The PDK used here is IHP SG13G2 with a modified .lib file: the timing, capacitance and power values were changed, while the .lef, .gds and wire RC files are unchanged. All results below are for the modified .lib, and differ from what the original PDK gives.

### src/rtl/saturn_debug_uart_tx_pkg.sv
// Shared definitions for the debug UART transmitter: FSM state encodings,
// board-default baud divider and FIFO depth.
package saturn_debug_uart_tx_pkg;

  // 25 MHz / 115200 baud, rounded
  localparam int DEF_CLKS_PER_BIT = 217;
  localparam int DEF_FIFO_ADDR_W  = 4;
  localparam int DATA_W           = 8;

  typedef enum logic [1:0] {
    ST_IDLE  = 2'd0,
    ST_START = 2'd1,
    ST_DATA  = 2'd2,
    ST_STOP  = 2'd3
  } uart_state_e;

  // One spare bit so the reload value always fits, even for powers of two.
  function automatic int baud_cnt_w(input int clks_per_bit);
    return $clog2(clks_per_bit) + 1;
  endfunction

endpackage

### src/rtl/saturn_debug_uart_tx_if.sv
// Character write channel from the bus into the debug UART.
interface saturn_debug_uart_tx_if;
  import saturn_debug_uart_tx_pkg::*;

  logic [DATA_W-1:0] i_char;
  logic              i_char_valid;
  logic              o_char_ready;

  modport master (
    output i_char,
    output i_char_valid,
    input  o_char_ready
  );

  modport slave (
    input  i_char,
    input  i_char_valid,
    output o_char_ready
  );

endinterface

### src/rtl/saturn_debug_uart_tx_fifo.sv
// Synchronous FIFO buffering characters ahead of the serialiser.
// Full and empty are judged on the registered level before this edge's pop.
module saturn_uart_fifo
  import saturn_debug_uart_tx_pkg::*;
#(
  parameter int FIFO_ADDR_W = DEF_FIFO_ADDR_W,
  parameter int WIDTH       = DATA_W
) (
  input  logic                 i_clk,
  input  logic                 i_reset_n,
  input  logic                 i_push,
  input  logic [WIDTH-1:0]     i_push_data,
  input  logic                 i_pop,
  output logic [WIDTH-1:0]     o_pop_data,
  output logic                 o_full,
  output logic                 o_empty,
  output logic [FIFO_ADDR_W:0] o_level
);

  localparam int DEPTH = 1 << FIFO_ADDR_W;
  localparam int LVL_W = FIFO_ADDR_W + 1;
  localparam logic [LVL_W-1:0] LVL_FULL = LVL_W'(DEPTH);

  logic [WIDTH-1:0]       r_mem [DEPTH];
  logic [FIFO_ADDR_W-1:0] r_wr_ptr;
  logic [FIFO_ADDR_W-1:0] r_rd_ptr;
  logic [LVL_W-1:0]       r_level;
  logic                   w_full;
  logic                   w_empty;
  logic                   w_push;
  logic                   w_pop;

  assign w_full  = (r_level == LVL_FULL);
  assign w_empty = (r_level == '0);
  assign w_push  = i_push && !w_full;
  assign w_pop   = i_pop && !w_empty;

  always_ff @(posedge i_clk or negedge i_reset_n) begin
    if (!i_reset_n) begin
      r_wr_ptr <= '0;
      r_rd_ptr <= '0;
      r_level  <= '0;
    end else begin
      if (w_push) r_wr_ptr <= r_wr_ptr + FIFO_ADDR_W'(1);
      if (w_pop)  r_rd_ptr <= r_rd_ptr + FIFO_ADDR_W'(1);
      case ({w_push, w_pop})
        2'b10:   r_level <= r_level + LVL_W'(1);
        2'b01:   r_level <= r_level - LVL_W'(1);
        default: r_level <= r_level;
      endcase
    end
  end

  // Storage needs no reset; the pointers define what is valid.
  always_ff @(posedge i_clk) begin
    if (w_push) r_mem[r_wr_ptr] <= i_push_data;
  end

  assign o_pop_data = r_mem[r_rd_ptr];
  assign o_full     = w_full;
  assign o_empty    = w_empty;
  assign o_level    = r_level;

endmodule

### src/rtl/saturn_debug_uart_tx.sv
// Debug character output: buffers bus characters and sends them as 8N1 UART.
//   state | meaning
//   IDLE  | line high, waiting for a queued character
//   START | start bit (low) for one bit time
//   DATA  | 8 data bits, LSB first
//   STOP  | stop bit (high); pops the next character straight into START
module saturn_debug_uart_tx
  import saturn_debug_uart_tx_pkg::*;
#(
  parameter int CLKS_PER_BIT = DEF_CLKS_PER_BIT,
  parameter int FIFO_ADDR_W  = DEF_FIFO_ADDR_W
) (
  input  logic                  i_clk,
  input  logic                  i_reset_n,
  saturn_debug_uart_tx_if.slave bus,
  input  logic                  i_clear_ovf,
  output logic                  o_tx,
  output logic                  o_busy,
  output logic [FIFO_ADDR_W:0]  o_fifo_level,
  output logic                  o_overflow
);

  localparam int BAUD_W = baud_cnt_w(CLKS_PER_BIT);
  localparam logic [BAUD_W-1:0] BAUD_RELOAD = BAUD_W'(CLKS_PER_BIT - 1);

  uart_state_e         r_state;
  uart_state_e         w_state_nxt;
  logic [BAUD_W-1:0]   r_baud;
  logic [BAUD_W-1:0]   w_baud_nxt;
  logic [2:0]          r_bit;
  logic [2:0]          w_bit_nxt;
  logic [DATA_W-1:0]   r_shift;
  logic [DATA_W-1:0]   w_shift_nxt;
  logic                r_tx;
  logic                w_tx_nxt;
  logic                r_overflow;
  logic                w_baud_done;
  logic                w_pop;
  logic                w_fifo_full;
  logic                w_fifo_empty;
  logic [DATA_W-1:0]   w_fifo_data;
  logic [FIFO_ADDR_W:0] w_fifo_level;

  saturn_uart_fifo #(
    .FIFO_ADDR_W (FIFO_ADDR_W),
    .WIDTH       (DATA_W)
  ) u_fifo (
    .i_clk       (i_clk),
    .i_reset_n   (i_reset_n),
    .i_push      (bus.i_char_valid),
    .i_push_data (bus.i_char),
    .i_pop       (w_pop),
    .o_pop_data  (w_fifo_data),
    .o_full      (w_fifo_full),
    .o_empty     (w_fifo_empty),
    .o_level     (w_fifo_level)
  );

  assign w_baud_done = (r_baud == '0);

  always_comb begin
    w_state_nxt = r_state;
    w_baud_nxt  = r_baud;
    w_bit_nxt   = r_bit;
    w_shift_nxt = r_shift;
    w_tx_nxt    = 1'b1;
    w_pop       = 1'b0;

    case (r_state)
      ST_IDLE: begin
        w_tx_nxt = 1'b1;
        if (!w_fifo_empty) begin
          w_pop       = 1'b1;
          w_shift_nxt = w_fifo_data;
          w_baud_nxt  = BAUD_RELOAD;
          w_state_nxt = ST_START;
        end
      end

      ST_START: begin
        w_tx_nxt = 1'b0;
        if (w_baud_done) begin
          w_baud_nxt  = BAUD_RELOAD;
          w_bit_nxt   = 3'd0;
          w_state_nxt = ST_DATA;
        end else begin
          w_baud_nxt = r_baud - BAUD_W'(1);
        end
      end

      ST_DATA: begin
        w_tx_nxt = r_shift[0];
        if (w_baud_done) begin
          w_baud_nxt  = BAUD_RELOAD;
          w_shift_nxt = {1'b0, r_shift[DATA_W-1:1]};
          if (r_bit == 3'd7) begin
            w_state_nxt = ST_STOP;
          end else begin
            w_bit_nxt = r_bit + 3'd1;
          end
        end else begin
          w_baud_nxt = r_baud - BAUD_W'(1);
        end
      end

      ST_STOP: begin
        w_tx_nxt = 1'b1;
        if (w_baud_done) begin
          if (!w_fifo_empty) begin
            w_pop       = 1'b1;
            w_shift_nxt = w_fifo_data;
            w_baud_nxt  = BAUD_RELOAD;
            w_state_nxt = ST_START;
          end else begin
            w_state_nxt = ST_IDLE;
          end
        end else begin
          w_baud_nxt = r_baud - BAUD_W'(1);
        end
      end

      default: begin
        w_state_nxt = ST_IDLE;
      end
    endcase
  end

  // The line level is registered from the current state, so the pin lags
  // the state by one clock and never glitches.
  always_ff @(posedge i_clk or negedge i_reset_n) begin
    if (!i_reset_n) begin
      r_state <= ST_IDLE;
      r_baud  <= '0;
      r_bit   <= '0;
      r_shift <= '0;
      r_tx    <= 1'b1;
    end else begin
      r_state <= w_state_nxt;
      r_baud  <= w_baud_nxt;
      r_bit   <= w_bit_nxt;
      r_shift <= w_shift_nxt;
      r_tx    <= w_tx_nxt;
    end
  end

  // A write against a full FIFO beats a simultaneous clear.
  always_ff @(posedge i_clk or negedge i_reset_n) begin
    if (!i_reset_n) begin
      r_overflow <= 1'b0;
    end else if (bus.i_char_valid && w_fifo_full) begin
      r_overflow <= 1'b1;
    end else if (i_clear_ovf) begin
      r_overflow <= 1'b0;
    end
  end

  assign bus.o_char_ready = !w_fifo_full;
  assign o_tx             = r_tx;
  assign o_busy           = (r_state != ST_IDLE) || (w_fifo_level != '0);
  assign o_fifo_level     = w_fifo_level;
  assign o_overflow       = r_overflow;

endmodule
### src/flat_wrapper.sv
// flat-port wrapper written by rule: the top's interface ports become plain ports
module saturn_debug_uart_tx_flat import saturn_debug_uart_tx_pkg::*;
#(
  parameter int CLKS_PER_BIT = DEF_CLKS_PER_BIT,
  parameter int FIFO_ADDR_W  = DEF_FIFO_ADDR_W
)
  (i_clk, i_reset_n, i_clear_ovf, o_tx, o_busy, o_fifo_level, o_overflow, bus_i_char, bus_i_char_valid, bus_o_char_ready);
  saturn_debug_uart_tx_if bus_i ();
  input  logic i_clk;
  input  logic i_reset_n;
  input  logic i_clear_ovf;
  output logic o_tx;
  output logic o_busy;
  output logic [FIFO_ADDR_W:0] o_fifo_level;
  output logic o_overflow;
  input wire logic [$bits(bus_i.i_char)-1:0] bus_i_char;
  input wire logic [$bits(bus_i.i_char_valid)-1:0] bus_i_char_valid;
  output wire logic [$bits(bus_i.o_char_ready)-1:0] bus_o_char_ready;
  assign bus_i.i_char = bus_i_char;
  assign bus_i.i_char_valid = bus_i_char_valid;
  assign bus_o_char_ready = bus_i.o_char_ready;
  saturn_debug_uart_tx #(.CLKS_PER_BIT(CLKS_PER_BIT), .FIFO_ADDR_W(FIFO_ADDR_W)) u_core (.i_clk(i_clk), .i_reset_n(i_reset_n), .bus(bus_i), .i_clear_ovf(i_clear_ovf), .o_tx(o_tx), .o_busy(o_busy), .o_fifo_level(o_fifo_level), .o_overflow(o_overflow));
endmodule
### config.mk
export PLATFORM = ihp-sg13g2
export DESIGN_NAME = saturn_debug_uart_tx_flat
export DESIGN_NICKNAME = d
export VERILOG_FILES = /design/src/rtl/saturn_debug_uart_tx_pkg.sv /design/src/rtl/saturn_debug_uart_tx_if.sv /design/src/rtl/saturn_debug_uart_tx_fifo.sv /design/src/rtl/saturn_debug_uart_tx.sv /design/src/flat_wrapper.sv
export SDC_FILE = /design/constraint.sdc
export NUM_CORES = 1
export LEC_CHECK = 0
export ABC_AREA = 1
export BUFFER_PORTS_ARGS = -buffer_cell sg13g2_buf_2
export CAP_MARGIN = 0
export CORE_MARGIN = 20
export CORE_UTILIZATION = 23
export CTS_CLUSTER_DIAMETER = 150
export DETAILED_ROUTE_END_ITERATION = 8
export LIB_FILES = /design/modified/sg13g2_stdcell_typ_1p20V_25C.lib
export PLACE_DENSITY = 0.46
export SLEW_MARGIN = 25
export SYNTH_ARGS = -nofsm -noshare
export SYNTH_HDL_FRONTEND = slang
export SYNTH_HIERARCHICAL = 1
export SYNTH_SLANG_ARGS = --single-unit
### constraint.sdc
create_clock -name i_clk -period 1.7 [get_ports i_clk]
set_input_delay 0.085 -clock i_clk [delete_from_list [all_inputs] [get_ports i_clk]]
set_output_delay 0.085 -clock i_clk [all_outputs]
set_load 0.03 [all_outputs]
### ihp-sg13g2_excerpts/config.mk
# Excerpt of ihp-sg13g2/config.mk
# A value set with ?= is a default, which the design's own settings replace.
export DONT_USE_CELLS += \
sg13g2_lgcp_1 \
sg13g2_sighold \
sg13g2_slgcp_1 \
sg13g2_dfrbp_2
export MIN_ROUTING_LAYER    ?= Metal2
export MAX_ROUTING_LAYER    ?= Metal5
### ihp-sg13g2_excerpts/tech.lef
# Excerpt of ihp-sg13g2/lef/sg13g2_tech.lef
LAYER Metal2
  TYPE ROUTING ;
  DIRECTION VERTICAL ;
  PITCH 0.48 ;
  WIDTH 0.20 ;
END Metal2
LAYER Metal3
  TYPE ROUTING ;
  DIRECTION HORIZONTAL ;
  PITCH 0.42 ;
  WIDTH 0.20 ;
END Metal3
LAYER Metal4
  TYPE ROUTING ;
  DIRECTION VERTICAL ;
  PITCH 0.48 ;
  WIDTH 0.20 ;
END Metal4
LAYER Metal5
  TYPE ROUTING ;
  DIRECTION HORIZONTAL ;
  PITCH 0.42 ;
  WIDTH 0.20 ;
END Metal5
# Excerpt of ihp-sg13g2/lef/sg13g2_stdcell.lef
SITE CoreSite
  CLASS CORE ;
  SIZE 0.48 BY 3.78 ;
END CoreSite
### ihp-sg13g2_excerpts/setRC.tcl
# Excerpt of ihp-sg13g2/setRC.tcl
# Resistance in kohm and capacitance in pF, per um of wire. Final timing uses extracted values instead.
set_layer_rc -layer Metal2 -resistance 2.53519E-03 -capacitance 1.69121E-04
set_layer_rc -layer Metal3 -resistance 1.54329E-03 -capacitance 1.82832E-04
set_layer_rc -layer Metal4 -resistance 6.31424E-04 -capacitance 1.66454E-04
set_layer_rc -layer Metal5 -resistance 6.84051E-04 -capacitance 8.57431E-05
set_wire_rc -signal -resistance 2.07259E-03 -capacitance 1.73072E-04
set_wire_rc -clock -resistance 2.48603E-03 -capacitance 1.44812E-04
### ihp-sg13g2_excerpts/modified/cells.lib
/* modified .lib (not the original values) */
/* An excerpt, not the whole library; the values are the modified ones that the flow read. Cells:
   for some kinds of gate, the type with the most total area after synthesis of run 1. It also
   covers part of the worst setup path after synthesis of run 1. Delay tables are given for some
   arcs of that path, cut to the rows and columns near its slews and loads. Further tables are
   examples, with their first few index points only. Other cells, attributes and tables are omitted.
   */
/* /design/modified/sg13g2_stdcell_typ_1p20V_25C.lib (modified) */
library (sg13g2_stdcell_typ_1p20V_25C) {
  delay_model : table_lookup;
  capacitive_load_unit (1,pf);
  leakage_power_unit : "1pW";
  time_unit : "1ns";
  voltage_unit : "1V";
  input_threshold_pct_fall : 50;
  input_threshold_pct_rise : 50;
  nom_voltage : 1.2;
  output_threshold_pct_fall : 50;
  output_threshold_pct_rise : 50;
  slew_lower_threshold_pct_fall : 20;
  slew_lower_threshold_pct_rise : 20;
  slew_upper_threshold_pct_fall : 80;
  slew_upper_threshold_pct_rise : 80;
  power_lut_template (POWER_7x7ds1) {
    variable_1 : input_transition_time;
    variable_2 : total_output_net_capacitance;
  }
  lu_table_template (TIMING_DELAY_7x7ds1) {
    variable_1 : input_net_transition;
    variable_2 : total_output_net_capacitance;
  }
  power_lut_template (passive_POWER_7x1ds1) {
    variable_1 : input_transition_time;
  }
  cell (sg13g2_a21oi_1) {
    area : 9.072;
    cell_leakage_power : 104.174;
    pin (Y) {
      direction : "output";
      function : "!((A1*A2)+B1)";
      timing () {
        related_pin : "A1";
        timing_sense : negative_unate;
        timing_type : combinational;
        cell_rise (TIMING_DELAY_7x7ds1) {
          index_1 ("0.0186, 0.0966");
          index_2 ("0.001, 0.0234, 0.039");
          values ( \
            "0.0361209, 0.137601, 0.206927", \
            "0.0559388, 0.162595, 0.232247" \
          );
        }
      }
      internal_power () {
        related_pin : "B1";
        rise_power (POWER_7x7ds1) {
          index_1 ("0.0186, 0.0966");
          index_2 ("0.001, 0.0234");
          values ( \
            "0.00200635, 0.00240666", \
            "0.00195317, 0.00218401" \
          );
        }
      }
    }
    pin (A1) {
      direction : "input";
      capacitance : 0.0037674;
      rise_capacitance : 0.0037324;
      fall_capacitance : 0.0038024;
    }
    pin (A2) {
      direction : "input";
      capacitance : 0.00381186;
      rise_capacitance : 0.00386977;
      fall_capacitance : 0.00375395;
    }
    pin (B1) {
      direction : "input";
      capacitance : 0.00359786;
      rise_capacitance : 0.003686;
      fall_capacitance : 0.00350974;
    }
  }
  cell (sg13g2_buf_2) {
    area : 9.072;
    pin (X) {
      direction : "output";
      function : "A";
      timing () {
        related_pin : "A";
        timing_sense : positive_unate;
        timing_type : combinational;
        cell_fall (TIMING_DELAY_7x7ds1) {
          index_1 ("0.0186, 0.0966, 0.174");
          index_2 ("0.001, 0.0468");
          values ( \
            "0.0512801, 0.102957", \
            "0.0817561, 0.134525", \
            "0.101793, 0.156162" \
          );
        }
      }
    }
    pin (A) {
      direction : "input";
      capacitance : 0.00264545;
      rise_capacitance : 0.00268963;
      fall_capacitance : 0.00260128;
    }
  }
  cell (sg13g2_buf_8) {
    area : 23.5872;
    cell_leakage_power : 464.102;
    pin (X) {
      direction : "output";
      function : "A";
    }
    pin (A) {
      direction : "input";
      capacitance : 0.00865144;
      rise_capacitance : 0.00879594;
      fall_capacitance : 0.00850695;
    }
  }
  cell (sg13g2_dfrbpq_1) {
    area : 48.9888;
    cell_leakage_power : 275.679;
    pin (Q) {
      direction : "output";
      function : "IQ";
      timing () {
        related_pin : "CLK";
        timing_sense : non_unate;
        timing_type : rising_edge;
        cell_fall (TIMING_DELAY_7x7ds1) {
          index_1 ("0.0186, 0.0966");
          index_2 ("0.001, 0.0234");
          values ( \
            "0.169714, 0.23003", \
            "0.211083, 0.271538" \
          );
        }
      }
    }
    pin (CLK) {
      direction : "input";
      capacitance : 0.0026035;
      rise_capacitance : 0.00279119;
      fall_capacitance : 0.00238453;
      internal_power () {
        rise_power (passive_POWER_7x1ds1) {
          index_1 ("0.0186, 0.0966, 0.174");
          values ( \
            "0.00850604, 0.00820859, 0.00822891" \
          );
        }
      }
    }
    pin (D) {
      direction : "input";
      capacitance : 0.00133444;
      rise_capacitance : 0.00132496;
      fall_capacitance : 0.00134394;
    }
    pin (RESET_B) {
      direction : "input";
      capacitance : 0.00478146;
      rise_capacitance : 0.00479079;
      fall_capacitance : 0.00477368;
    }
    ff (IQ,IQN) {
      clear : "RESET_B'";
      clocked_on : "CLK";
      next_state : "D";
    }
  }
  cell (sg13g2_inv_1) {
    area : 5.4432;
    cell_leakage_power : 26.4613;
    pin (Y) {
      direction : "output";
      function : "!(A)";
      timing () {
        related_pin : "A";
        timing_sense : negative_unate;
        timing_type : combinational;
        cell_fall (TIMING_DELAY_7x7ds1) {
          index_1 ("0.0966, 0.174, 0.3294");
          index_2 ("0.001, 0.0234");
          values ( \
            "0.0273821, 0.0813165", \
            "0.0347807, 0.104808", \
            "0.044138, 0.13996" \
          );
        }
      }
    }
    pin (A) {
      direction : "input";
      capacitance : 0.00275275;
      rise_capacitance : 0.00280243;
      fall_capacitance : 0.00270308;
    }
  }
  cell (sg13g2_mux2_1) {
    area : 18.144;
    cell_leakage_power : 147.803;
    pin (X) {
      direction : "output";
      function : "(!S*A0)+(S*A1)";
      timing () {
        related_pin : "A0";
        timing_sense : positive_unate;
        timing_type : combinational;
        cell_rise (TIMING_DELAY_7x7ds1) {
          index_1 ("0.0186, 0.0966");
          index_2 ("0.001, 0.0234");
          values ( \
            "0.0707639, 0.134018", \
            "0.102573, 0.166126" \
          );
        }
      }
    }
    pin (A0) {
      direction : "input";
      capacitance : 0.0035591;
      rise_capacitance : 0.00361345;
      fall_capacitance : 0.00350474;
    }
    pin (A1) {
      direction : "input";
      capacitance : 0.0036923;
      rise_capacitance : 0.00374643;
      fall_capacitance : 0.00363817;
    }
    pin (S) {
      direction : "input";
      capacitance : 0.0064644;
      rise_capacitance : 0.00652364;
      fall_capacitance : 0.00640516;
    }
  }
  cell (sg13g2_nand2_1) {
    area : 7.2576;
    cell_leakage_power : 74.746;
    pin (Y) {
      direction : "output";
      function : "!(A*B)";
    }
    pin (A) {
      direction : "input";
      capacitance : 0.00363627;
      rise_capacitance : 0.00368883;
      fall_capacitance : 0.00358372;
    }
    pin (B) {
      direction : "input";
      capacitance : 0.00375243;
      rise_capacitance : 0.003901;
      fall_capacitance : 0.00360385;
    }
  }
  cell (sg13g2_nand2_2) {
    area : 10.8864;
    pin (Y) {
      direction : "output";
      function : "!(A*B)";
      timing () {
        related_pin : "A";
        timing_sense : negative_unate;
        timing_type : combinational;
        cell_fall (TIMING_DELAY_7x7ds1) {
          index_1 ("0.0186, 0.0966, 0.174");
          index_2 ("0.001, 0.0468");
          values ( \
            "0.0272038, 0.125917", \
            "0.0476909, 0.166487", \
            "0.0592502, 0.201726" \
          );
        }
      }
    }
    pin (A) {
      direction : "input";
      capacitance : 0.00704544;
      rise_capacitance : 0.00716212;
      fall_capacitance : 0.00692878;
    }
    pin (B) {
      direction : "input";
      capacitance : 0.00719854;
      rise_capacitance : 0.00749991;
      fall_capacitance : 0.00689718;
    }
  }
  cell (sg13g2_nor2_1) {
    area : 7.2576;
    cell_leakage_power : 39.8033;
    pin (Y) {
      direction : "output";
      function : "!(A+B)";
      timing () {
        related_pin : "B";
        timing_sense : negative_unate;
        timing_type : combinational;
        cell_fall (TIMING_DELAY_7x7ds1) {
          index_1 ("0.0186, 0.0966, 0.174");
          index_2 ("0.001, 0.0234");
          values ( \
            "0.0168928, 0.0567803", \
            "0.0332613, 0.0922314", \
            "0.0419986, 0.118701" \
          );
        }
      }
      internal_power () {
        related_pin : "B";
        rise_power (POWER_7x7ds1) {
          index_1 ("0.0186, 0.0966, 0.174");
          index_2 ("0.001, 0.0234, 0.039");
          values ( \
            "0.00148145, 0.00175854, 0.0017602", \
            "0.00142613, 0.00159055, 0.00161411", \
            "0.00152832, 0.00157588, 0.00158851" \
          );
        }
      }
    }
    pin (A) {
      direction : "input";
      capacitance : 0.00316231;
      rise_capacitance : 0.00313267;
      fall_capacitance : 0.00319195;
    }
    pin (B) {
      direction : "input";
      capacitance : 0.00303582;
      rise_capacitance : 0.00311248;
      fall_capacitance : 0.00295915;
    }
  }
  cell (sg13g2_nor2b_1) {
    area : 9.072;
    pin (Y) {
      direction : "output";
      function : "!(A+!B_N)";
      timing () {
        related_pin : "B_N";
        timing_sense : positive_unate;
        timing_type : combinational;
        cell_rise (TIMING_DELAY_7x7ds1) {
          index_1 ("0.0186, 0.0966");
          index_2 ("0.001, 0.0234");
          values ( \
            "0.0553558, 0.156463", \
            "0.0811803, 0.182478" \
          );
        }
      }
    }
    pin (A) {
      direction : "input";
      capacitance : 0.00304042;
      rise_capacitance : 0.00311728;
      fall_capacitance : 0.00296356;
    }
    pin (B_N) {
      direction : "input";
      capacitance : 0.00235657;
      rise_capacitance : 0.00238798;
      fall_capacitance : 0.00232517;
    }
  }
  cell (sg13g2_o21ai_1) {
    area : 9.072;
    cell_leakage_power : 67.1192;
    pin (Y) {
      direction : "output";
      function : "!((A1+A2)*B1)";
      timing () {
        related_pin : "A2";
        timing_sense : negative_unate;
        timing_type : combinational;
        cell_rise (TIMING_DELAY_7x7ds1) {
          index_1 ("0.0186, 0.0966");
          index_2 ("0.001, 0.0234");
          values ( \
            "0.0444477, 0.164437", \
            "0.066802, 0.191514" \
          );
        }
      }
    }
    pin (A1) {
      direction : "input";
      capacitance : 0.0028321;
      rise_capacitance : 0.00290991;
      fall_capacitance : 0.00275429;
    }
    pin (A2) {
      direction : "input";
      capacitance : 0.0028061;
      rise_capacitance : 0.00296313;
      fall_capacitance : 0.00264907;
    }
    pin (B1) {
      direction : "input";
      capacitance : 0.00269609;
      rise_capacitance : 0.00277168;
      fall_capacitance : 0.0026205;
    }
  }
  cell (sg13g2_tiehi) {
    area : 7.2576;
    cell_leakage_power : 30.775;
    pin (L_HI) {
      direction : "output";
      function : "1";
    }
  }
  cell (sg13g2_xnor2_1) {
    area : 14.5152;
    cell_leakage_power : 138.285;
    pin (Y) {
      direction : "output";
      function : "!(A^B)";
      timing () {
        related_pin : "A";
        timing_sense : non_unate;
        timing_type : combinational;
        cell_rise (TIMING_DELAY_7x7ds1) {
          index_1 ("0.0186, 0.0966, 0.174");
          index_2 ("0.001, 0.0234");
          values ( \
            "0.0614676, 0.210649", \
            "0.0925897, 0.246999", \
            "0.111923, 0.278395" \
          );
        }
      }
    }
    pin (A) {
      direction : "input";
      capacitance : 0.00646506;
      rise_capacitance : 0.00650323;
      fall_capacitance : 0.00642689;
    }
    pin (B) {
      direction : "input";
      capacitance : 0.00585156;
      rise_capacitance : 0.00587605;
      fall_capacitance : 0.00582706;
    }
  }
}
# results with the modified .lib
### After elaboration in Yosys (flattened, before gate mapping)

Memories as Yosys holds them, arrays and structs flattened.
Cells that the tools add are included.

* input port bits: 12
* bits in writable memories: 128
* output and inout port bits: 9
* memories kept: 1
* bits in registers: 37

Memories
* u_core.u_fifo.r_mem: words 16, width 8, rd ports 1, clocked after Yosys merged registers in 0, write ports 1, line saturn_debug_uart_tx_fifo.sv:24 `logic [WIDTH-1:0] r_mem [DEPTH];`

* add/subtract/negate cells: 6
* muxes and demuxes: 28
* reduce and logical (&&, ||, !) cells: 20
* equal/unequal tests: 13

Operator list (number)
* $mux W9: 3
* $pmux W9 S3: 1
* $mux W8: 3
* $pmux W8 S3: 1
* $mux W2: 5
* $pmux W5 S2: 1
* $logic_not A9 Y1: 1
* $mux W3: 3
* $sub A9 B1 Y9 const B: 1
* $add A4 B1 Y4 const B: 2
* $ne A2 B1 Y1 const B: 4
* $pmux W2 S4: 1
* $reduce_bool A2 Y1: 4
* $mux W1: 7
* $eq A2 B2 Y1 const B: 3
* $pmux W3 S2: 1
* $add A5 B1 Y5 const B: 1
* $eq A5 B5 Y1 const B: 1
* $logic_not A5 Y1: 1
* $reduce_and A5 Y1: 1
* $reduce_bool A5 Y1: 1
* $sub A5 B1 Y5 const B: 1
* $eq A2 B1 Y1 const B: 2
* $ne A2 B2 Y1 const B: 2
* 12 further kinds: 16

### Longest topological paths before layout

Gate-level depths: netlist of run 1.

* word-level depth: 7
* mapped depth: 20

### Modules after synthesis

The synthesis of run 1 kept the hierarchy.

Modules (own cells, without submodules)
* saturn_uart_fifo: sequential area each 6907.4 um^2, area each 12341.3 um^2, cells an instance 735, instances 1
* saturn_debug_uart_tx: sequential area each 1175.7 um^2, area each 2374.9 um^2, cells an instance 168, instances 1

### Worst setup path after synthesis of run 1

OpenSTA, ideal clock, no wires.

* path kind: register to register
* from: register u_core.r_baud[0]
* to: register u_core.u_fifo.r_level[4], in the netlist u_core/u_fifo/o_level[4]
* data required time: 1572 ps
* stages on the path, launching flop included: 17
* arrival time: 1452 ps
* slack: 120 ps
* path through: dfrbpq_1 nor2_2 nand2_2 nor4_2 nand2_2 nor3_2 inv_1 o21ai_1 o21ai_1 buf_2 nor2_2 nor2b_1 o21ai_1 nor2_1 nor3_2 nor2b_1 nor2_1

* word-level cells in the longest chain between the ends: 6

Ends and longest elaborated chain
* start, declared: line saturn_debug_uart_tx.sv:28 `logic [BAUD_W-1:0] r_baud;`
* start signal, assigned: line saturn_debug_uart_tx.sv:139 `r_baud <= w_baud_nxt;`
* $logic_not A9 Y1 *: line saturn_debug_uart_tx.sv:59 `assign w_baud_done = (r_baud == '0);`
* $mux W1 *: line saturn_debug_uart_tx.sv:108 `if (w_baud_done) begin`
* $pmux W1 S2 *: line saturn_debug_uart_tx.sv:69 `case (r_state)`
* via u_core.w_pop: line saturn_debug_uart_tx.sv:38 `logic w_pop;`
* $logic_and A1 B1 Y1 *: line saturn_debug_uart_tx_fifo.sv:36 `assign w_pop = i_pop && !w_empty;`
* $eq A2 B1 Y1 or $eq A2 B2 Y1 (tied branches): line saturn_debug_uart_tx_fifo.sv:46 `case ({w_push, w_pop})`
* $pmux W5 S2 or $reduce_bool A2 Y1 (tied branches)
* end signal, assigned: line saturn_debug_uart_tx_fifo.sv:47 `2'b10: r_level <= r_level + LVL_W'(1);`
* end signal, assigned: line saturn_debug_uart_tx_fifo.sv:48 `2'b01: r_level <= r_level - LVL_W'(1);`
* end signal, assigned: line saturn_debug_uart_tx_fifo.sv:49 `default: r_level <= r_level;`
* end, declared: line saturn_debug_uart_tx_fifo.sv:27 `logic [LVL_W-1:0] r_level;`

The timed path passes the listed nets; every way through them passes the cells marked *.
A chain may end at the register's enable or synchronous reset.

### Final worst setup path of run 1

Ends and elaborated chain as after synthesis.

### Use of the excerpt's cells after synthesis of run 1

Instances and area
* dfrbpq_1: number 165, area 8083.2 um^2
* a21oi_1: number 139, area 1261.0 um^2
* nor2_1: number 157, area 1139.4 um^2
* o21ai_1: number 76, area 689.5 um^2
* inv_1: number 90, area 489.9 um^2
* nand2_1: number 48, area 348.4 um^2
* buf_8: number 13, area 306.6 um^2
* nor2b_1: number 28, area 254.0 um^2
* xnor2_1: number 16, area 232.2 um^2
* buf_2: number 14, area 127.0 um^2
* mux2_1: number 7, area 127.0 um^2
* nand2_2: number 3, area 32.7 um^2
* tiehi: number 1, area 7.3 um^2
* types not in the excerpt (16): number 146, area 1618.1 um^2
* all cells: number 903, area 14716.2 um^2

### Cell delays on the worst setup path before layout of run 1

OpenSTA, ideal clock, no wires.

* path kind: register to register
* clock arrival at the launching flip-flop: 0.0000 ns

Arcs
* dfrbpq_1: timing arc CLK to Q, edge in and out rise to fall, slew at the input 0.0000 ns, fanout 3, load capacitance 0.0189 pF, arc delay 0.2080 ns, arrival at the output 0.2080 ns
* nor2_2: timing arc A to Y, edge in and out fall to rise, slew at the input 0.0724 ns, fanout 2, load capacitance 0.0130 pF, arc delay 0.0725 ns, arrival at the output 0.2805 ns
* nand2_2: timing arc A to Y, edge in and out rise to fall, slew at the input 0.0595 ns, fanout 3, load capacitance 0.0144 pF, arc delay 0.0698 ns, arrival at the output 0.3503 ns
* nor4_2: timing arc D to Y, edge in and out fall to rise, slew at the input 0.0593 ns, fanout 2, load capacitance 0.0130 pF, arc delay 0.1140 ns, arrival at the output 0.4643 ns
* nand2_2: timing arc A to Y, edge in and out rise to fall, slew at the input 0.1327 ns, fanout 4, load capacitance 0.0150 pF, arc delay 0.0926 ns, arrival at the output 0.5570 ns
* nor3_2: timing arc C to Y, edge in and out fall to rise, slew at the input 0.0725 ns, fanout 7, load capacitance 0.0244 pF, arc delay 0.1312 ns, arrival at the output 0.6882 ns
* inv_1: timing arc A to Y, edge in and out rise to fall, slew at the input 0.1464 ns, fanout 3, load capacitance 0.0100 pF, arc delay 0.0581 ns, arrival at the output 0.7462 ns
* o21ai_1: timing arc A2 to Y, edge in and out fall to rise, slew at the input 0.0415 ns, fanout 4, load capacitance 0.0121 pF, arc delay 0.1112 ns, arrival at the output 0.8575 ns
* o21ai_1: timing arc B1 to Y, edge in and out rise to fall, slew at the input 0.1182 ns, fanout 1, load capacitance 0.0026 pF, arc delay 0.0479 ns, arrival at the output 0.9053 ns
* buf_2: timing arc A to X, edge in and out fall to fall, slew at the input 0.0452 ns, fanout 5, load capacitance 0.0198 pF, arc delay 0.0831 ns, arrival at the output 0.9884 ns
* nor2_2: timing arc B to Y, edge in and out fall to rise, slew at the input 0.0366 ns, fanout 6, load capacitance 0.0273 pF, arc delay 0.0914 ns, arrival at the output 1.0798 ns
* nor2b_1: timing arc A to Y, edge in and out rise to fall, slew at the input 0.1002 ns, fanout 2, load capacitance 0.0058 pF, arc delay 0.0465 ns, arrival at the output 1.1263 ns
* o21ai_1: timing arc A2 to Y, edge in and out fall to rise, slew at the input 0.0314 ns, fanout 3, load capacitance 0.0121 pF, arc delay 0.1080 ns, arrival at the output 1.2343 ns
* nor2_1: timing arc B to Y, edge in and out rise to fall, slew at the input 0.1175 ns, fanout 1, load capacitance 0.0060 pF, arc delay 0.0498 ns, arrival at the output 1.2842 ns
* nor3_2: timing arc B to Y, edge in and out fall to rise, slew at the input 0.0341 ns, fanout 2, load capacitance 0.0055 pF, arc delay 0.0691 ns, arrival at the output 1.3533 ns
* nor2b_1: timing arc B_N to Y, edge in and out rise to rise, slew at the input 0.0560 ns, fanout 1, load capacitance 0.0031 pF, arc delay 0.0773 ns, arrival at the output 1.4306 ns
* nor2_1: timing arc B to Y, edge in and out rise to fall, slew at the input 0.0366 ns, fanout 1, load capacitance 0.0013 pF, arc delay 0.0213 ns, arrival at the output 1.4519 ns

* arrival time: 1.4519 ns
* data required time: 1.5719 ns
* slack: 0.1200 ns

# results with the modified .lib
==> summary.md, run 1 <==
| Metric | Value |
|---|---|
| CP cell instances | `nor2_2 -> nand2_2 -> nor4_2 -> nand2_2 -> nor3_2 -> inv_1 -> o21ai_1 -> o21ai_1 -> nor2_2 -> nor2b_1 -> o21ai_1 -> nor2_1 -> nor3_2 -> nor2b_1 -> nor2_1` |
| Final #Nets | `1172` |
| P&R area growth vs syn | `20.52%` |
| R2r endpoint | `u_core/u_fifo/o_level[4]$_DFFE_PN0P_` |
| Final setup fails | `0` |
| Worst r2r src | `u_core/r_baud[0]$_DFF_PN0_` |
| CTS Sinks | `165` |
| Worst setup EP type | `register` |
| Clock tree root driver cell | `buf_8` |
| Crit path from | `u_core/r_baud[0]$_DFF_PN0_` |
| Routed len/inst | `26.89 µm` |
| First-pass GRT wire length | `47.94 mm` |
| Initial core utilization | `0.2336` |
| Core Area | `62990 µm²` |
| Startpoint Class | `register` |
| Tot GR Track Use | `0.04893` |
| Commonest non-fill, non-tap cells in the layout | `165 x dfrbpq_1, 157 x nor2_1, 139 x a21oi_1` |
| Worst-path maximum fanout | `4` |
| Failing checks | `fanout limit` |
| Top post-synthesis cells by area | `dfrbpq_1 55%, a21oi_1 8.6%, nor2_1 7.7%` |
| Crit path to | `u_core/u_fifo/o_level[4]$_DFFE_PN0P_` |
| RSZ-0062 raised after global routing | `no` |
| Cell family with most CP delay | `simple AND/OR/NAND/NOR gates` |
| Sequential Area | `8083 µm²` |
| Crit share post-route | `0.9261` |
| Filler cells | `4274` |
| Share of cells above drive strength 1 | `0.1187` |
| Synth cell types | `29` |
| Cells after synthesis | `903` |
| Fmax | `635.2 MHz` |
| CTS buffer count | `49` |
| Initial antenna violation count | `0` |
| Area leader, netlist | `dfrbpq_1` |
| CTS tree | `done` |
| Grt ovf | `0` |
| Seq cells post-synth | `165` |
| PD cells | `790.0 nW/µm²` |
| Inserted Diodes | `0` |
| Reg2Reg Depth | `15` |
| Synthesis Warnings | `5` |
| Row count | `66` |
| Hold Fails Final Rpt | `0` |
| CP required | `1.88 ns` |
| Kind of critical path | `reg2reg` |
| Largest net degree at the start of global routing | `17` |
| Critical-path top delay cell | `dfrbpq_1` |
| Chip Height | `293.0 µm` |
| Worst EP arrival | `1.75 ns` |
| Placer Congestion | `0.4531` |
| Hpwl dp | `23.41 mm` |
| Final setup skew | `0.004627 ns` |
| Wirelength, routed | `31.27 mm` |
| Slew HR | `0.8626` |
| Seq/Total Area, Yosys | `0.5493` |
| Tapcells inserted | `0` |
| Die ar. | `85820 µm²` |
| I/O Pins | `21` |
| Mapped Area | `14720 µm²` |
| Peak VDD IR | `8.845 mV` |
| Outcome | `complete, but fails checks` |
| Critical path buffers and inverters | `1` |
| # resized after CTS | `0` |
| Vias per cell | `5.674` |
| Clk Latency, worst-skew pair | `0.30 ns` |
| Die Span X | `293.0 µm` |
| Post-DRT Antenna Nets | `0` |
| Setup slack, reg-to-reg | `0.13 ns` |
| Max-fanout violation count | `1` |
| WL Metal4 | `399 µm` |
| Top-area cell type share of the netlist area | `0.5493` |
| Pre-antenna DRT Iters | `4` |
| DRC Markers | `0` |
| Most common cell after layout, fill and taps aside | `dfrbpq_1` |
| Crit path top cell by count | `o21ai_1` |
| CTS HTree Levels | `5` |
| Sum of negative setup slack | `0 ns` |
| DRT iter0 DRCs | `229` |
| Slew Limit Fails | `0` |
| Period minus WS final | `1.574 ns` |
| Max cap viols | `0` |
| Leak pwr | `1563 nW` |
| Metal3 WL post-DR | `14.69 mm` |
| CP Depth | `15` |
| Syn_area_per_cell | `16.30 µm²` |
| Slew @ Worst Pin | `0.3445 ns` |
| Area of the multi-input gates | `5499 µm²` |
| Critical path's largest stage delay | `0.23 ns` |
| Fin worst setup slack | `0.1256 ns` |
| Setup WS pre-CTS | `0.1149 ns` |
| CTS clk-pin slew, worst paths | `0.02 ns` |
| Via Count | `6599` |
| Clock Tree Buf Depth | `3` |
| Wl on Metal2 | `16.18 mm` |
| Vias in the first global route | `6823` |
| Port bufs | `20` |
| Hold crit path type | `in2reg` |
worst reg2reg max path, stage by stage (launching register included):
cell and delay [ns]:
dfrbpq_1 0.23, nor2_2 0.08, nand2_2 0.08, nor4_2 0.14, nand2_2 0.10, nor3_2 0.07
inv_1 0.05, o21ai_1 0.10, o21ai_1 0.07, nor2_2 0.08, nor2b_1 0.05, o21ai_1 0.14
nor2_1 0.06, nor3_2 0.08, nor2b_1 0.08, nor2_1 0.02
Yosys cell counts:
library cell	number
dfrbpq_1	165
nor2_1	157
a21oi_1	139
inv_1	90
o21ai_1	76
nand2_1	48
nor2_2	29
nor2b_1	28
buf_1	25
a221oi_1	24
nor3_1	21
xnor2_1	16
buf_2	14
buf_8	13
a22oi_1	10
a21o_1	8
a21oi_2	8
mux2_1	7
nor4_1	6
inv_2	3
nand2_2	3
nor2b_2	3
nor3_2	3
nand3_1	2
mux2_2	1
nand2b_1	1
nand3b_1	1
nor4_2	1
tiehi	1
through the flow:
stage / cells / area, µm² / hold WS (ns) / utilization / power, mW
final: 1163 / 17740 / 0.02863 / 0.2816 / 14.01
after detailed placement: 1089 / 15950 / 0.2182 / 0.2533 / 10.86
after CTS: 1154 / 17670 / 0.008051 / 0.2804 / 14.11
after global routing: 1163 / 17740 / 0.01447 / 0.2816 / 15.01
after floorplan: 1030 / 15640 / 0.1575 / - / 9.447
after global placement: 1089 / 15950 / 0.2141 / 0.2533 / 10.83
cells by family (layout without fill, tap and decap cells):
family,after synthesis,count (layout),share of synthesized area
AO/OA/AOI/OAI,265,265,0.1784
XOR/XNOR,16,16,0.01578
buffers and inverters,145,278,0.07656
flip-flops,165,165,0.5493
multiplexers,8,8,0.009987
other,1,128,0.0004932
AND/OR/NAND/NOR,303,303,0.1695
how the worst min path moves through the flow:
stage                     start                               endpoint  cells after the start
2_1_floorplan       i_clear_ovf          u_core/o_overflow$_DFFE_PN0P_                      1
3_3_place_gp        i_clear_ovf          u_core/o_overflow$_DFFE_PN0P_                      2
3_5_place_dp        i_clear_ovf          u_core/o_overflow$_DFFE_PN0P_                      2
4_1_cts        bus_i_char_valid  u_core/u_fifo/r_wr_ptr[0]$_DFFE_PN0P_                      3
5_1_grt        bus_i_char_valid  u_core/u_fifo/r_wr_ptr[0]$_DFFE_PN0P_                      3
6_report       bus_i_char_valid  u_core/u_fifo/r_wr_ptr[0]$_DFFE_PN0P_                      3
registers in the layout, summed over array words and instances, names as in the netlist:
name,count
u_core/u_fifo/r_mem,128
u_core/r_state,2
u_core/u_fifo/r_rd_ptr,4
u_core/u_fifo/r_wr_ptr,4
u_core/o_tx,1
u_core/r_baud,9
u_core/r_shift,8
u_core/u_fifo/o_level,5
u_core/r_bit,3
u_core/o_overflow,1
timing repair:
item,in CTS,in global routing
endpoints found under the hold margin,27,0
setup buffers,0,9
hold buffers,11,0
endpoints found under the setup margin,0,3
metal layers:
metal,GRT usage,vias up,share of wire
Metal1,-,3524,-
Metal3,0.08450,61,0.47
Metal5,0,-,0
Metal4,0.0003516,0,0.013
Metal2,0.1136,3014,0.52
where the power goes:
part | internal, mW | switching (mW) | total [mW]
clock network | 1.87 | 1.30 | 3.18
registers | 6.03 | 0.684 | 6.72
logic | 1.37 | 2.75 | 4.12
total | 9.27 | 4.74 | 14.0
layout make-up:
class	count	area share
sequential	165	0.4558
multi-input combinational	592	0.3101
timing repair buffer	131	0.06660
clock inverter	5	0.001535
clock buffer	49	0.08481
tie	128	0.05238
inverter	93	0.02885
(Power assumes the default switching activity.)
==> run 2: changes to the inputs <==
- CAP_MARGIN: 0 -> not set
- PLACE_DENSITY: 0.46 -> 0.42
- clock period: 1.7 -> 1.4 ns (I/O delays scaled with it)
# results with the modified .lib
==> run 2 against run 1 <==
The flow still finishes with violations (fanout limit). Global-route usage up 0.16 points. Sequential power rose by 21%. Die area is the same. Critical path depth rose by 1. Power is 24% higher. Sequential share of layout area decreased by 1.2 points. Register-to-register slack got worse by 0.11 ns. Sequential cell count is the same. Fmax grew 14%. Wire length grew 2.2%. Clock power increased by 22%. Final cell count grew 2.8%. Critical path type unchanged.
==> summary.md, run 2 (synthesis gave the netlist of run 1 again) <==
| Metric | Value |
|---|---|
| CTS buffer count | `49` |
| Largest net degree at the start of global routing | `17` |
| Final #Nets | `1204` |
| Grt ovf | `0` |
| Row count | `66` |
| Cell Area, Placed | `16300 µm²` |
| Final setup fails | `0` |
| Design Power | `17.39 mW` |
| Clock Tree Buf Depth | `3` |
| Largest registers | `u_core/u_fifo/r_mem (128), u_core/r_baud (9), u_core/r_shift (8)` |
| Core Util, Final | `0.2892` |
| Final setup skew | `0.005665 ns` |
| Tapcells inserted | `0` |
| Wirelength, routed | `31.97 mm` |
| Core Area | `62990 µm²` |
| Critical path's largest stage delay | `0.20 ns` |
| CTS Sinks | `165` |
| RSZ-0062 raised after global routing | `yes` |
| Crit share post-route | `0.9887` |
| Critical-path top delay cell | `dfrbpq_2` |
| Metal3 WL post-DR | `15.83 mm` |
| Pre-antenna DRT Iters | `4` |
| Crit path from | `u_core/r_baud[0]$_DFF_PN0_` |
| Routed len/inst | `26.73 µm` |
| Hpwl dp | `24.11 mm` |
| Die Span X | `293.0 µm` |
| P&R area growth vs syn | `23.79%` |
| Worst r2r src | `u_core/r_baud[0]$_DFF_PN0_` |
| Cell Int Power | `11.48 mW` |
| Tot GR Track Use | `0.05051` |
| Outcome | `complete, but fails checks` |
| CTS clk-pin slew, worst paths | `0.02 ns` |
| Inserted Diodes | `0` |
| Vias per cell | `5.530` |
| Slew @ Worst Pin | `0.3454 ns` |
| DRC Markers | `0` |
| Placer Congestion | `0.4548` |
| Fmax | `722.5 MHz` |
| DRT iter0 DRCs | `221` |
| Clock tree root driver cell | `buf_8` |
| Kind of critical path | `reg2reg` |
| WL Metal4 | `234 µm` |
| Max reg flops | `128` |
| Fin area | `18220 µm²` |
| Max-fanout violation count | `1` |
| Combinational power share | `0.310` |
| Switching Share | `0.3395` |
| PD cells | `954.3 nW/µm²` |
| Hold Fails Final Rpt | `0` |
| Slew Limit Fails | `0` |
| Commonest non-fill, non-tap cells in the layout | `163 x dfrbpq_1, 156 x nor2_1, 138 x a21oi_1` |
| Chip Height | `293.0 µm` |
| Worst setup EP type | `register` |
| Via Count | `6614` |
| Startpoint Class | `register` |
| Worst EP arrival | `1.56 ns` |
| Initial antenna violation count | `0` |
| Hold crit path type | `in2reg` |
| Max cap viols | `0` |
| CTS tree | `done` |
| Port bufs | `20` |
| Initial core utilization | `0.2336` |
| Die ar. | `85820 µm²` |
| CP cell instances | `nor2_2 -> nand2_2 -> nor4_2 -> nand2_2 -> nor3_2 -> inv_1 -> o21ai_1 -> o21ai_1 -> nor2_2 -> inv_2 -> nor2_2 -> inv_1 -> o21ai_1 -> buf_1 -> xnor2_1 -> o21ai_1` |
| Most common cell after layout, fill and taps aside | `dfrbpq_1` |
| I/O Pins | `21` |
| Failing checks | `fanout limit` |
| Vias in the first global route | `7056` |
| Leak pwr | `1555 nW` |
| Worst-path maximum fanout | `5` |
| Net switching power | `5.902 mW` |
| Sum of negative setup slack | `0 ns` |
| Clk Latency, worst-skew pair | `0.31 ns` |
| CTS HTree Levels | `5` |
| CP required | `1.58 ns` |
| First-pass GRT wire length | `48.70 mm` |
| Crit path top cell by count | `o21ai_1` |
| Placed insts | `1116` |
| Clock power share | `0.223` |
| Post-DRT Antenna Nets | `0` |
| Largest Register | `u_core/u_fifo/r_mem` |
| Filler cells | `4245` |
| Wl on Metal2 | `15.89 mm` |
| Share of cells above drive strength 1 | `0.1421` |
| Peak VDD IR | `14.45 mV` |
| Slew HR | `0.8622` |
| Flop pwr share | `0.466` |
| Period minus WS final | `1.384 ns` |
| Non-Filler Instances | `1196` |
| Hold Startpoint | `bus_i_char[0]` |
[run 2: per-layer routing]
metal,vias to the layer above,global-route usage,share of wire
Metal1,3581,-,-
Metal2,2985,0.1115,0.50
Metal3,42,0.09211,0.50
Metal4,6,0,0.0073
Metal5,-,0,0.00056
[run 2: path summary, 6_finish.rpt]
check / end / slack [ns] / cells after the start
setup / recovery: u_core/u_fifo/o_level[2]$_DFFE_PN0P_ / 0.02 / 16
setup reg to reg: u_core/u_fifo/o_level[2]$_DFFE_PN0P_ / 0.02 / 16
hold / removal: u_core/u_fifo/r_mem[13][0]$_DFFE_PP_ / 0.24 / 4
hold reg to reg: u_core/r_baud[8]$_DFF_PN0_ / 0.29 / 2
max in group asynchronous: u_core/r_shift[3]$_DFFE_PN0P_ / 0.73 / 4
min in group asynchronous: u_core/r_baud[5]$_DFF_PN0_ / 0.29 / 2
[run 2: repair_timing]
action,CTS,global route
hold endpoints to repair,29,0
gates resized for setup,3,15
cloned,0,0
pin swaps,2,10
endpoints found under the setup margin,11,14
setup buffers,3,10
hold buffers,12,0
[run 2: area by class of cell]
class,count,area [µm²],share of cell area
Clock inverter,5,27.22,0.001494
Timing Repair Buffer,163,1617,0.08874
Tie cell,128,929.0,0.05099
Multi-Input combinational cell,592,5534,0.3038
Clock buffer,50,1511,0.08296
Inverter,93,513.5,0.02818
Sequential cell,165,8087,0.4439
[run 2: through the flow]
| stage | hold WS, ns | worst slack [ns] |
|---|---|---|
| floorplan | 0.1425 | -0.1655 |
| global placement | 0.1994 | 0.03031 |
| detailed placement | 0.2011 | -0.1667 |
| CTS | 0.2179 | 0.005235 |
| global route | 0.2255 | -0.1367 |
| finish | 0.2428 | 0.01583 |
[run 2: power by group through the flow]
stage / logic, mW / registers, mW / clock network (mW)
after floorplan: 3.50 / 7.98 / 0
final: 5.39 / 8.11 / 3.88
after global placement: 5.26 / 8.15 / 0
after global routing: 6.20 / 8.28 / 4.16
after CTS: 5.38 / 8.13 / 3.95
after detailed placement: 5.31 / 8.15 / 0
[run 2: worst max-delay path: cells and delay by family (launching register included)]
kind	cells	cell delay [ns]
AOI/OAI and AO/OA	4	0.26
xor gates and xnor gates	1	0.09
buffers and inverters	4	0.18
DFF	1	0.20
and+or+nand+nor	7	0.53
==> run 3: changes to the inputs <==
- ABC_AREA: 1 -> not set
# results with the modified .lib
==> run 3 against run 2 <==
The flow still finishes with violations (fanout limit). Combinational power decreased by 36%. Highest routed layer is now Metal4. Non-clock buffer count decreased by 35. Critical path type unchanged. Final cell count decreased by 26%. Largest cell class unchanged. Clock power about the same. Sequential cell count unchanged.
==> summary.md, run 3 <==
| Metric | Value |
|---|---|
| Outcome | `complete, but fails checks` |
| Failing checks | `fanout limit` |
| Count leader, synth | `dfrbpq_1` |
| Top-area cell type share of the netlist area | `0.5396` |
| Slew Limit Fails | `0` |
| DRT iter0 DRCs | `162` |
| CTS HTree Levels | `5` |
| Crit path top cell by count | `nor2_2` |
| Crit share post-route | `0.9175` |
| Fin Hold WS | `0.04794 ns` |
| Seq cells post-synth | `165` |
| Sum of negative setup slack | `0 ns` |
| Cells after synthesis | `640` |
| Peak VDD IR | `7.539 mV` |
| Routed len/inst | `32.11 µm` |
| Main synth FF type | `dfrbpq_1` |
| Inserted Diodes | `0` |
| Final setup fails | `0` |
| Non-Filler Instances | `884` |
| Reg2Reg Depth | `9` |
| DRC Markers | `0` |
| Largest net degree at the start of global routing | `17` |
| Wirelength, routed | `28.39 mm` |
| Via Count | `5309` |
| Initial core utilization | `0.2356` |
| GR peak layer | `Metal2` |
| RSZ-0062 raised after global routing | `no` |
| P&R area growth vs syn | `18.53%` |
| Post-DRT Antenna Nets | `0` |
| PD cells | `864.0 nW/µm²` |
| Commonest non-fill, non-tap cells in the layout | `162 x dfrbpq_1, 137 x mux2_1, 128 x tiehi` |
| Hold depth | `3` |
| Clk Latency, worst-skew pair | `0.31 ns` |
| Metal3 usage | `0.07547` |
| Most common cell after layout, fill and taps aside | `dfrbpq_1` |
| Port bufs | `20` |
| Setup WS pre-CTS | `0.09392 ns` |
| Worst-path maximum fanout | `7` |
| Placer Congestion | `0.4712` |
| Area leader, netlist | `dfrbpq_1` |
| CP cell instances | `or4_1 -> nor2_2 -> nor2_2 -> a21o_1 -> buf_1 -> nor2b_2 -> nand2_1 -> xnor2_1 -> mux2_1` |
| Hpwl dp | `20.96 mm` |
| Placed insts | `820` |
| Commonest cells post-synth | `165 x dfrbpq_1, 137 x mux2_1, 36 x nor2_1, 31 x mux4_1, 30 x buf_1` |
| Slew HR | `0.7943` |
| Syn_area_per_cell | `23.41 µm²` |
| Final #Nets | `892` |
| Critical-path top delay cell | `dfrbpq_2` |
| Chip Height | `295.2 µm` |
| Die Span X | `295.2 µm` |
| CTS tree | `done` |
| Vias in the first global route | `5834` |
| Fmax | `778.5 MHz` |
| Metal2 GRT Util | `0.1030` |
| Top post-synthesis cells by area | `dfrbpq_1 54%, mux2_1 17%, mux4_1 7.9%` |
| Core Util, Final | `0.2793` |
| Mapped Area | `14980 µm²` |
| CTS buffer count | `49` |
| Max cap viols | `0` |
| Worst EP arrival | `1.46 ns` |
| Kind of critical path | `reg2reg` |
| Pre-antenna DRT Iters | `4` |
| Tot GR Track Use | `0.04398` |
| CTS Sinks | `165` |
| Hold crit path type | `in2reg` |
| Seq/Total Area, Yosys | `0.5396` |
| Critical path's largest stage delay | `0.19 ns` |
| Final setup skew | `0.006195 ns` |
| Row count | `66` |
| Worst setup EP type | `register` |
| First-pass GRT wire length | `43.12 mm` |
| Largest registers | `u_core/u_fifo/r_mem (128), u_core/r_baud (9), u_core/r_shift (8)` |
| CP required | `1.58 ns` |
| Clock tree root driver cell | `buf_8` |
| Die ar. | `87150 µm²` |
| Grt ovf | `0` |
| Clock Tree Buf Depth | `3` |
| Hold Fails Final Rpt | `0` |
| Synth cell types | `34` |
| Max-fanout violation count | `1` |
| I/O Pins | `21` |
| CTS clk-pin slew, worst paths | `0.02 ns` |
| Startpoint Class | `register` |
| Core Area | `63590 µm²` |
| Leak pwr | `1593 nW` |
| Period minus WS final | `1.284 ns` |
| Max reg flops | `128` |
| Slew @ Worst Pin | `0.5158 ns` |
| Share of cells above drive strength 1 | `0.1267` |
| Fin worst setup slack | `0.1155 ns` |
| Tapcells inserted | `0` |
| Largest Register | `u_core/u_fifo/r_mem` |
| Initial antenna violation count | `0` |
| Vias per cell | `6.006` |
| Synthesis Warnings | `5` |
| GRT Metal4 Usage | `0` |
## run 3: stage by stage
| stage | cell area (µm²) | power [mW] |
|---|---|---|
| 5_1_grt | 17760 | 16.26 |
| 2_1_floorplan | 15970 | 10.50 |
| 3_3_place_gp | 16070 | 11.62 |
| 6_report | 17760 | 15.34 |
| 4_1_cts | 17760 | 15.54 |
| 3_5_place_dp | 16070 | 11.57 |
## run 3: layer usage
layer   up-vias  share of wire  wire (µm)
Metal2     2458           0.51      14420
Metal3       42           0.47      13360
Metal1     2809              -          -
Metal5        -              0          0
Metal4        0          0.021        606
## run 3: report_power, final
group / switching (mW) / internal, mW
clock: 1.58 / 2.28
combinational: 1.90 / 1.56
sequential: 0.868 / 7.15
total: 4.35 / 11.0
## run 3: worst max-delay path: cells and delay by family, from the launching register on
kind                      cells  cell delay [ns]
muxes                         1             0.11
xor gates and xnor gates      1             0.12
AOI/OAI and AO/OA             1             0.14
buffers and inverters         1             0.11
and+or+nand+nor               5             0.48
DFF                           1             0.19
## run 3: layout make-up
class	instances	area, µm²
fillers	4196	45830
clock inverters	5	27.22
inverters	28	152.4
flip-flops and latches	165	8089
repair buffers	128	1187
clock buffers	50	1511
multi-input cells	380	5862
tie cells	128	929.0
## run 3: timing repair
action | CTS | global route
endpoints found under the setup margin | 0 | 2
setup buffers | 0 | 0
hold buffers | 9 | 0
gates resized for setup | 0 | 1
endpoints found under the hold margin | 22 | 0
## run 3: kinds of logic (layout without fill, tap and decap cells)
kind of cell,count (synthesis),after routing,synth area share
AO/OA/AOI/OAI,47,47,0.03425
multiplexers,168,168,0.2448
buffers and inverters,94,211,0.06940
flip-flops,165,165,0.5396
XOR/XNOR,13,13,0.01260
AND/OR/NAND/NOR,152,152,0.09895
other,1,128,0.0004844
## run 3: path summary, 6_finish.rpt
kind / from / end / slack [ns]
worst max-delay path: u_core/u_fifo/o_level[2]$_DFFE_PN0P_ / u_core/u_fifo/o_level[3]$_DFFE_PN0P_ / 0.12
worst min-delay path: bus_i_char_valid / u_core/u_fifo/o_level[0]$_DFFE_PN0P_ / 0.05
worst max register to register: u_core/u_fifo/o_level[2]$_DFFE_PN0P_ / u_core/u_fifo/o_level[3]$_DFFE_PN0P_ / 0.12
worst min register to register: u_core/r_shift[0]$_DFFE_PN0P_ / u_core/o_tx$_DFF_PN1_ / 0.28
max in group asynchronous: i_reset_n / u_core/u_fifo/o_level[3]$_DFFE_PN0P_ / 0.68
min in group asynchronous: i_reset_n / u_core/r_state[0]$_DFFE_PN0P_ / 0.28
